--- config.mk ---
export PLATFORM = asap7
export DESIGN_NAME = cache_miss_ctrl
export DESIGN_NICKNAME = d
export VERILOG_FILES = /design/src/rtl/cache_miss_ctrl.sv
export SDC_FILE = /design/constraint.sdc
export NUM_CORES = 1
export LEC_CHECK = 0
export BUFFER_PORTS_ARGS = -buffer_cell BUFx3_ASAP7_75t_R
export CAP_MARGIN = 20
export CORE_UTILIZATION = 40
export CORNER = WC
export DETAILED_ROUTE_END_ITERATION = 12
export PLACE_DENSITY = 0.79
export RECOVER_POWER = 50
export REMOVE_ABC_BUFFERS = 1
export SYNTH_ARGS = -nofsm -noshare
export SYNTH_HDL_FRONTEND = slang
export SYNTH_SLANG_ARGS = --single-unit
--- constraint.sdc ---
# times in ps, capacitances in fF
create_clock -name clk -period 350 [get_ports clk]
set_clock_uncertainty 20 [all_clocks]
set_input_delay 35 -clock clk [delete_from_list [all_inputs] [get_ports clk]]
set_output_delay 35 -clock clk [all_outputs]
set_load 0.5 [all_outputs]
--- src/rtl/cache_miss_ctrl.sv ---
`default_nettype none
// +--------------------------------------------------------------------------+
// | cache_miss_ctrl: cache miss sequencer (victim select, write-back, refill) |
// | Optional write-back path enabled by macro CACHE_WB_EN.  Rev 1.0           |
// +--------------------------------------------------------------------------+
module cache_miss_ctrl (
  input  logic        clk,
  input  logic        rst,
  input  logic        miss_req,
  input  logic [31:0] miss_addr,
  output logic [31:0] line_addr,
  input  logic [3:0]  victim_way,
  input  logic [3:0]  victim_dirty,
  output logic        lru_en,
  output logic [3:0]  lru_visit,
  output logic        wb_req,
  output logic [3:0]  wb_way,
  input  logic        wb_ready,
  input  logic        wb_done,
  output logic        rd_req,
  input  logic        rd_ready,
  input  logic        rd_valid,
  input  logic [31:0] rd_data,
  input  logic        rd_last,
  output logic [3:0]  way_we,
  output logic [3:0]  fill_word,
  output logic [31:0] fill_data,
  output logic        miss_done,
  output logic        busy,
  output logic        fill_err
);

`ifdef CACHE_WB_EN
  typedef enum logic [2:0] {
    S_IDLE    = 3'd0,
    S_SEL     = 3'd1,
    S_WB_REQ  = 3'd2,
    S_WB_WAIT = 3'd3,
    S_RD_REQ  = 3'd4,
    S_FILL    = 3'd5,
    S_UPD     = 3'd6
  } state_t;
`else
  typedef enum logic [2:0] {
    S_IDLE    = 3'd0,
    S_SEL     = 3'd1,
    S_RD_REQ  = 3'd4,
    S_FILL    = 3'd5,
    S_UPD     = 3'd6
  } state_t;
`endif

  state_t      r_state;
  state_t      w_state_nxt;
  logic [3:0]  r_vway;
  logic [3:0]  r_cnt;
  logic [31:0] r_line_addr;
  logic        r_busy;
  logic        r_rd_req;
  logic        r_lru_en;
  logic [3:0]  r_lru_visit;
  logic        r_miss_done;
  logic        r_fill_err;
  logic        w_onehot;
  logic [3:0]  w_vway_clean;
  logic        w_beat;

  // A malformed (zero or multi-hot) victim falls back to way 0.
  assign w_onehot     = (victim_way != 4'd0) && ((victim_way & (victim_way - 4'd1)) == 4'd0);
  assign w_vway_clean = w_onehot ? victim_way : 4'b0001;
  assign w_beat       = (r_state == S_FILL) && rd_valid;

  always_comb begin
    w_state_nxt = r_state;
    case (r_state)
      S_IDLE:    if (miss_req) w_state_nxt = S_SEL;
`ifdef CACHE_WB_EN
      S_SEL:     w_state_nxt = ((victim_dirty & w_vway_clean) != 4'd0) ? S_WB_REQ : S_RD_REQ;
      S_WB_REQ:  if (wb_ready) w_state_nxt = S_WB_WAIT;
      S_WB_WAIT: if (wb_done) w_state_nxt = S_RD_REQ;
`else
      S_SEL:     w_state_nxt = S_RD_REQ;
`endif
      S_RD_REQ:  if (rd_ready) w_state_nxt = S_FILL;
      S_FILL:    if (rd_valid && (r_cnt == 4'd15)) w_state_nxt = S_UPD;
      S_UPD:     w_state_nxt = S_IDLE;
      default:   w_state_nxt = S_IDLE;
    endcase
  end

  // Outputs are registered from the next state so they line up with it.
  always_ff @(posedge clk or posedge rst) begin
    if (rst) begin
      r_state     <= S_IDLE;
      r_vway      <= 4'd0;
      r_cnt       <= 4'd0;
      r_line_addr <= 32'd0;
      r_busy      <= 1'b0;
      r_rd_req    <= 1'b0;
      r_lru_en    <= 1'b0;
      r_lru_visit <= 4'd0;
      r_miss_done <= 1'b0;
      r_fill_err  <= 1'b0;
    end else begin
      r_state     <= w_state_nxt;
      r_busy      <= (w_state_nxt != S_IDLE);
      r_rd_req    <= (w_state_nxt == S_RD_REQ);
      r_lru_en    <= (w_state_nxt == S_UPD);
      r_miss_done <= (w_state_nxt == S_UPD);
      r_lru_visit <= (w_state_nxt == S_UPD) ? r_vway : 4'd0;
      if ((r_state == S_IDLE) && miss_req)
        r_line_addr <= {miss_addr[31:6], 6'd0};
      if (r_state == S_SEL)
        r_vway <= w_vway_clean;
      if ((r_state == S_RD_REQ) && rd_ready)
        r_cnt <= 4'd0;
      else if (w_beat)
        r_cnt <= r_cnt + 4'd1;
      // Beat counter is authoritative; an early/late rd_last only flags.
      if (w_beat && rd_last && (r_cnt != 4'd15))
        r_fill_err <= 1'b1;
    end
  end

`ifdef CACHE_WB_EN
  logic       r_wb_req;
  logic [3:0] r_wb_way;
  logic [3:0] w_vway_cur;

  assign w_vway_cur = (r_state == S_SEL) ? w_vway_clean : r_vway;

  always_ff @(posedge clk or posedge rst) begin
    if (rst) begin
      r_wb_req <= 1'b0;
      r_wb_way <= 4'd0;
    end else begin
      r_wb_req <= (w_state_nxt == S_WB_REQ);
      r_wb_way <= (w_state_nxt == S_WB_REQ) ? w_vway_cur : 4'd0;
    end
  end

  assign wb_req = r_wb_req;
  assign wb_way = r_wb_way;

  logic w_unused;
  assign w_unused = ^miss_addr[5:0];
`else
  assign wb_req = 1'b0;
  assign wb_way = 4'd0;

  logic w_unused;
  assign w_unused = ^{miss_addr[5:0], victim_dirty, wb_ready, wb_done};
`endif

  assign line_addr = r_line_addr;
  assign busy      = r_busy;
  assign rd_req    = r_rd_req;
  assign lru_en    = r_lru_en;
  assign lru_visit = r_lru_visit;
  assign miss_done = r_miss_done;
  assign fill_err  = r_fill_err;
  assign way_we    = w_beat ? r_vway : 4'd0;
  assign fill_word = w_beat ? r_cnt : 4'd0;
  assign fill_data = w_beat ? rd_data : 32'd0;

endmodule
`default_nettype wire

==> flow_metrics.env, run 1 <==
export IMPL_power_w=0.000402
export IMPL_row_count=33
export IMPL_io_pins=166
export IMPL_die_h_microns=11.2
export IMPL_register_area_sq_um=16.7
export IMPL_end_kind="output pin"
export IMPL_drt_first_pass_iters=2
export IMPL_fin_crit_sh_pct=127
export IMPL_diodes=0
export IMPL_yosys_register_bits=44
export IMPL_seq_power_share_pct=36.1
export IMPL_grt_remaining_overflow=0
export IMPL_intPower_w=0.000278
export IMPL_p_comb_share_pct=49.1
export IMPL_numCtsBuffers=5
export IMPL_port_buffers=142
export IMPL_synth_area_leaders="DFFASRHQNx1, AND2x2, OA21x2"
export IMPL_viasPerCell=5.34
export IMPL_synth_comb_area_leader="simple AND/OR/NAND/NOR gates"
export IMPL_power_switching_w=0.000123
export IMPL_syn_area_sq_um=33.6
export IMPL_dieArea_sq_um=125
export IMPL_ant_nets=0
export IMPL_ys_async_sr_fraction_pct=100
export IMPL_hold_path_endpoint="line_addr[21]"
export IMPL_clkPwrFrac_pct=14.8
export IMPL_htree_levels=2
export IMPL_power_density_nw_per_um2=7080
export IMPL_crit_slowest_cell="DFFASRHQNx1"
export IMPL_synth_top_area_share_pct=49.6
export IMPL_ctsLongestPathBuffers=2
export IMPL_drt_wl_total_microns=915
export IMPL_critPathRequiredTime_ps=295
export IMPL_rrSetupSlack_ps=-42
export IMPL_rr_startpoint="r_state[2]"
export IMPL_clock_root_buffer="BUFx2"
export IMPL_whs_ps=3.25
export IMPL_worst_setup_path_start_kind="flop"
export IMPL_synth_fa_ha_area_share_pct=0
export IMPL_r2r_cells=5
export IMPL_final_hold_viol_count=0
export IMPL_sw_frac_of_total_pct=30.5
export IMPL_path_buf_inv=3
export IMPL_gp_congestion=0.597
export IMPL_syn_area_per_cell_sq_um=0.134
export IMPL_violations="negative setup slack"
export IMPL_drive_gt1_share_pct=66.3
export IMPL_cp_max_fo=17
export IMPL_drv_cap=0
export IMPL_multi_input_area_sq_um=13.0
export IMPL_post_route_cell_area_sq_um=56.8
export IMPL_critPathMaxStageDelay_ps=112
export IMPL_grt_pass1_vias=3049
export IMPL_yosysTopAreaCell="DFFASRHQNx1"
export IMPL_rsz0062_at_grt="yes"
export IMPL_crit_family="flip-flops"
export IMPL_path_clk_slew_ps=63
export IMPL_synth_cell_types=25
export IMPL_num_vias=3127
export IMPL_crit_chain="INVx1 -> AND4x2 -> BUFx6f -> AND2x2 -> BUFx3"
export IMPL_coreArea_sq_um=81.3
export IMPL_hp_class="in2reg"
export IMPL_ys_seq_area_share_pct=49.6
export IMPL_grt_max_degree=28
export IMPL_p_leak_nw=738
export IMPL_grt_usage_pct=8.84
export IMPL_avgRoutedWirePerCell_microns=1.56
export IMPL_postPlaceCellArea_sq_um=50.1
export IMPL_syn_to_final_growth_pct=68.9
export IMPL_ys_flop_type="DFFASRHQNx1"
export IMPL_nets=599
export IMPL_status="finished with violations"
export IMPL_synth_xor_area_share_pct=1.43
export IMPL_drtIter0Drc=46
export IMPL_cts_tree="built"
export IMPL_initial_core_util_pct=41.3
export IMPL_grt_pass1_wl_mm=1.43
export IMPL_yosys_warnings=1
export IMPL_cp_depth=5
export IMPL_worst_pin_slew_ps=285
export IMPL_r2r_end="r_cnt[2]"
export IMPL_whs_path_depth=4
export IMPL_fin_ws_ps=-94.2
export IMPL_synthSimpleGateAreaFrac_pct=25.5
export IMPL_relSlewSlack_pct=11.1
export IMPL_layout_min_cycle_time_ps=444
export IMPL_finalMaxSlewViolations=0
export IMPL_hpwl_microns=666
export IMPL_setup_violations_final=79
export IMPL_dieWidth_microns=11.2
export IMPL_fillCellCount=418
export IMPL_hp_start="miss_addr[21]"
export IMPL_syn_inst=251
export IMPL_cp_arrival_ps=389
export IMPL_cts_sinks=44
export IMPL_drcViolationCount=0
export IMPL_synth_compound_area_share_pct=11.3
export IMPL_final_util_pct=69.8
export IMPL_worstSetupPathType="reg2out"
export IMPL_insertion_delay_ps=83
export IMPL_ir_drop_v=0.00212
export IMPL_fmax_ghz=2.25
## sequential cells by signal, summed over array words and instances, names as in the netlist
register / count
miss_done: 1
r_state: 2
r_vway: 4
line_addr: 26
busy: 1
lru_visit: 4
fill_err: 1
rd_req: 1
r_cnt: 4
## worst max-delay path by stage
stage,startpoint,endpoint,slack [ps]
after floorplan,r_state[0],r_cnt[0],-133
after global placement,r_state[2],r_cnt[2],-13
after global routing,r_state[2],way_we[2],-110
after CTS,r_state[2],fill_data[3],-95
after detailed placement,r_state[2],r_cnt[2],-16
final,r_state[2],fill_data[3],-94
## logic make-up (layout without fill, tap and decap cells)
family,Yosys count,after routing
and+or+nand+nor,95,95
buffers and inverters,70,286
DFF,44,44
AOI/OAI and AO/OA,37,37
xor gates and xnor gates,3,3
other,2,55
## worst min-delay path: stages
cell    delay [ps]
BUFx2           23
BUFx3           24
OR2x2           33
OA21x2          24
## what timing repair did
| item | 4_1_cts | 5_1_grt |
|---|---|---|
| hold endpoints to repair | 53 | 12 |
| gates resized for setup | 25 | 13 |
| cloned | 2 | 0 |
| hold buffers | 47 | 12 |
| setup buffers | 7 | 4 |
| pin swaps | 6 | 7 |
| setup endpoints to repair | 80 | 78 |
## placed cells by master (no fill, tap or decap)
| cell type | netlist | final |
|---|---|---|
| AOI21x1 | 1 | 1 |
| TIEHIx1 | 1 | 44 |
| DFFASRHQNx1 | 44 | 44 |
| NAND2x2 | 0 | 1 |
| AND4x2 | 0 | 1 |
| INVx5 | 0 | 1 |
| BUFx2 | 17 | 77 |
| BUFx6f | 2 | 10 |
| NOR2x2 | 0 | 2 |
| OA21x2 | 29 | 29 |
| XOR2x2 | 1 | 1 |
| AND2x2 | 37 | 37 |
| INVx2 | 1 | 1 |
| INVx3 | 0 | 2 |
| OR3x1 | 3 | 2 |
| AO21x1 | 3 | 3 |
| INVx1 | 45 | 44 |
| TIELOx1 | 1 | 11 |
| NOR2x1 | 11 | 9 |
| OR3x2 | 0 | 1 |
| NAND2x1 | 2 | 1 |
| AND4x1 | 2 | 1 |
| OR5x1 | 3 | 3 |
| XNOR2x2 | 2 | 2 |
| AND3x1 | 3 | 3 |
| OAI21x1 | 4 | 4 |
| BUFx8 | 0 | 1 |
| INVx11 | 0 | 1 |
| OR4x1 | 4 | 4 |
| NAND3x1 | 1 | 1 |
| OR2x2 | 29 | 29 |
| BUFx3 | 4 | 149 |
## per-stage QoR
stage | TNS [ps] | instances | setup WS, ps
after CTS | -4466 | 572 | -95.1
after floorplan | -6814 | 281 | -133
final | -4612 | 586 | -94.2
after detailed placement | -421 | 508 | -16.0
after global placement | -94.8 | 508 | -13.4
after global routing | -5612 | 586 | -110
## per-layer routing
layer | track usage, % | routed length [microns] | vias up
M1 | - | - | 1226
M2 | 18.0 | 308 | 1607
M3 | 17.3 | 423 | 245
M4 | 5.97 | 150 | 49
M5 | 2.09 | 32 | 0
M6 | 0 | 0 | 0
M7 | 0 | 0 | -
## layout make-up
type                       count  area share, %
timing repair buffer         231           34.8
sequential                    44           29.4
multi-input combinational    135           23.0
tie                           55           4.24
inverter                      47           3.96
tap                           66           3.39
clock buffer                   6          0.950
clock inverter                 2          0.308
## cells in the mapped netlist (2+ instances only)
master       number
OA21x2           29
XNOR2x2           2
NAND2x1           2
OR3x1             3
INVx1            45
OR5x1             3
AO21x1            3
OR2x2            29
DFFASRHQNx1      44
BUFx6f            2
OR4x1             4
OAI21x1           4
AND3x1            3
BUFx3             4
AND4x1            2
AND2x2           37
NOR2x1           11
BUFx2            17
## power by group through the flow
stage | logic, W | registers [W] | clock network (W)
6_report | 0.000197 | 0.000145 | 0.0000595
4_1_cts | 0.000193 | 0.000145 | 0.0000604
2_1_floorplan | 0.0000872 | 0.000152 | 0
5_1_grt | 0.000207 | 0.000146 | 0.0000636
3_5_place_dp | 0.000178 | 0.000148 | 0
3_3_place_gp | 0.000177 | 0.000148 | 0
(Power assumes the default switching activity.)
==> run 2, diff against run 1 <==
--- a/config.mk
+++ b/config.mk
@@ -7,10 +7,11 @@
 export LEC_CHECK = 0
 export BUFFER_PORTS_ARGS = -buffer_cell BUFx3_ASAP7_75t_R
 export CAP_MARGIN = 20
-export CORE_UTILIZATION = 40
+export CORE_UTILIZATION = 41
 export CORNER = WC
+export CTS_BUF_LIST = BUFx8_ASAP7_75t_R
 export DETAILED_ROUTE_END_ITERATION = 12
-export PLACE_DENSITY = 0.79
+export PLACE_DENSITY = 0.8
 export RECOVER_POWER = 50
 export REMOVE_ABC_BUFFERS = 1
 export SYNTH_ARGS = -nofsm -noshare
==> run 2 against run 1 <==
Against the previous run:
- the run still ends with negative setup slack unresolved
- via count is 2.5% lower
- wire length decreased by 2.3%
- non-clock buffer count fell by 22
- power up 7.4%
- maximum frequency grew 5.9%
- critical path depth unchanged
- flip-flop and latch count is the same
- first-iteration DRC count fell by 15%
- design area shrank 0.39%
- utilization grew 0.56 points
- sequential share of layout area is 0.11 points higher
- hold slack worse by 1.7 ps
==> flow_metrics.env, run 2 (synthesized netlist as in run 1, its figures left out) <==
export IMPL_status="finished with violations"
export IMPL_violations="negative setup slack"
export IMPL_htree_levels=2
export IMPL_crit_slowest_cell="DFFASRHQNx1"
export IMPL_fmax_ghz=2.38
export IMPL_critPathRequiredTime_ps=295
export IMPL_insertion_delay_ps=68
export IMPL_diodes=0
export IMPL_coreArea_sq_um=80.4
export IMPL_grt_pass1_wl_mm=1.39
export IMPL_layout_min_cycle_time_ps=420
export IMPL_drt_wl_total_microns=894
export IMPL_viasPerCell=5.39
export IMPL_crit_top_cell="BUFx3"
export IMPL_port_buffers=142
export IMPL_grt_pass1_vias=2990
export IMPL_syn_to_final_growth_pct=68.2
export IMPL_final_util_pct=70.4
export IMPL_drive_gt1_share_pct=65.8
export IMPL_multi_input_area_sq_um=13.4
export IMPL_power_density_nw_per_um2=7630
export IMPL_layout_commonest_cell="BUFx3"
export IMPL_hpwl_microns=672
export IMPL_critPathMaxStageDelay_ps=90
export IMPL_setup_tns_ps=-3813
export IMPL_instances_no_fill=566
export IMPL_clock_root_buffer="BUFx8"
export IMPL_final_cell_mix="BUFx3, BUFx2, DFFASRHQNx1, TIEHIx1, INVx1"
export IMPL_gp_congestion=0.584
export IMPL_post_route_cell_area_sq_um=56.5
export IMPL_die_h_microns=11.1
export IMPL_largest_reg_flops=26
export IMPL_relSlewSlack_pct=32.2
export IMPL_avgRoutedWirePerCell_microns=1.58
export IMPL_cp_arrival_ps=365
export IMPL_drcViolationCount=0
export IMPL_drt_first_pass_iters=4
export IMPL_row_count=33
export IMPL_rsz0062_at_grt="yes"
export IMPL_cp_max_fo=11
export IMPL_cts_sinks=44
export IMPL_final_hold_viol_count=0
export IMPL_dr_wl_m4_microns=162
export IMPL_nets=579
export IMPL_initial_core_util_pct=41.8
export IMPL_path_buf_inv=3
export IMPL_drv_cap=0
export IMPL_crit_chain="BUFx3 -> AND4x2 -> BUFx6f -> AND2x2 -> BUFx3"
export IMPL_ir_drop_v=0.00260
export IMPL_cts_tree="built"
export IMPL_grt_max_degree=34
export IMPL_whs_ps=1.50
export IMPL_postPlaceCellArea_sq_um=50.2
export IMPL_m3_wirelength_microns=387
export IMPL_fin_ws_ps=-69.6
export IMPL_numCtsBuffers=5
export IMPL_dieWidth_microns=11.1
export IMPL_hp_class="in2reg"
export IMPL_wl_m2_microns=304
export IMPL_ant_nets=0
export IMPL_worst_pin_slew_ps=217
export IMPL_num_vias=3050
export IMPL_crit_family="buffers and inverters"
export IMPL_grt_remaining_overflow=0
export IMPL_fillCellCount=409
export IMPL_path_clk_slew_ps=26
export IMPL_io_pins=166
export IMPL_fin_crit_sh_pct=120
export IMPL_worst_setup_path_start_kind="flop"
export IMPL_p_leak_nw=760
export IMPL_drtIter0Drc=39
export IMPL_worstSetupPathType="reg2out"
export IMPL_finalMaxSlewViolations=0
export IMPL_ctsLongestPathBuffers=2
export IMPL_grt_usage_pct=8.81
export IMPL_setup_violations_final=79
export IMPL_end_kind="output pin"
export IMPL_dieArea_sq_um=122
export IMPL_place_inst=509
export IMPL_register_area_sq_um=16.7
-- run 2: cell types whose count changed in the layout (fill, tap and decap cells not counted), sizes merged --
cell | before | now
INV | 49 | 52
BUF | 237 | 214
-- run 2: final cells by class --
class	instances	area share [%]
inverter	47	3.87
tie	55	4.25
clock inverter	3	0.490
tap	66	3.40
timing repair buffer	209	32.9
sequential	44	29.5
timing repair inverter	2	0.335
multi-input combinational	135	23.7
clock buffer	5	1.55
-- run 2: tightest hold or removal path, stage by stage --
cell and delay, ps:
BUFx3 21, OR2x2 33, OA21x2 25
-- run 2: final timing paths --
| kind | startpoint | end | slack, ps | cells after the start |
|---|---|---|---|---|
| max | miss_done | fill_data[28] | -70 | 5 |
| min | miss_addr[31] | line_addr[31] | 1 | 3 |
| max reg2reg | miss_done | line_addr[10] | -42 | 8 |
| min reg2reg | r_vway[1] | r_vway[1] | 74 | 1 |
| max in group asynchronous | rst | line_addr[16] | 94 | 5 |
| min in group asynchronous | rst | r_vway[1] | 32 | 4 |
-- run 2: what timing repair did --
item | in CTS | in global routing
resized for setup | 35 | 16
hold buffers | 22 | 7
endpoints found under the setup margin | 80 | 81
pin swaps | 11 | 7
endpoints found under the hold margin | 29 | 7
setup buffers | 11 | 6
gates cloned | 4 | 1
-- run 2: metal layers --
metal	global-route usage (%)	vias up	share of wire [%]
M4	6.77	44	18
M7	0	-	0
M1	-	1186	-
M6	0	0	0
M3	16.5	259	43
M5	2.76	0	4.5
M2	17.7	1561	34
-- run 2: power by group --
group | switching (W) | internal, W
Sequential | 0.0000114 | 0.000134
Clock | 0.0000419 | 0.0000419
Combinational | 0.0000753 | 0.000126
Total | 0.000129 | 0.000302
-- run 2: metrics by stage --
| stage | worst slack, ps | total power, W |
|---|---|---|
| detailed placement | -29.6 | 0.000327 |
| CTS | -66.0 | 0.000426 |
| finish | -69.6 | 0.000432 |
| global placement | -22.6 | 0.000325 |
| global route | -76.9 | 0.000448 |
| floorplan | -133 | 0.000240 |
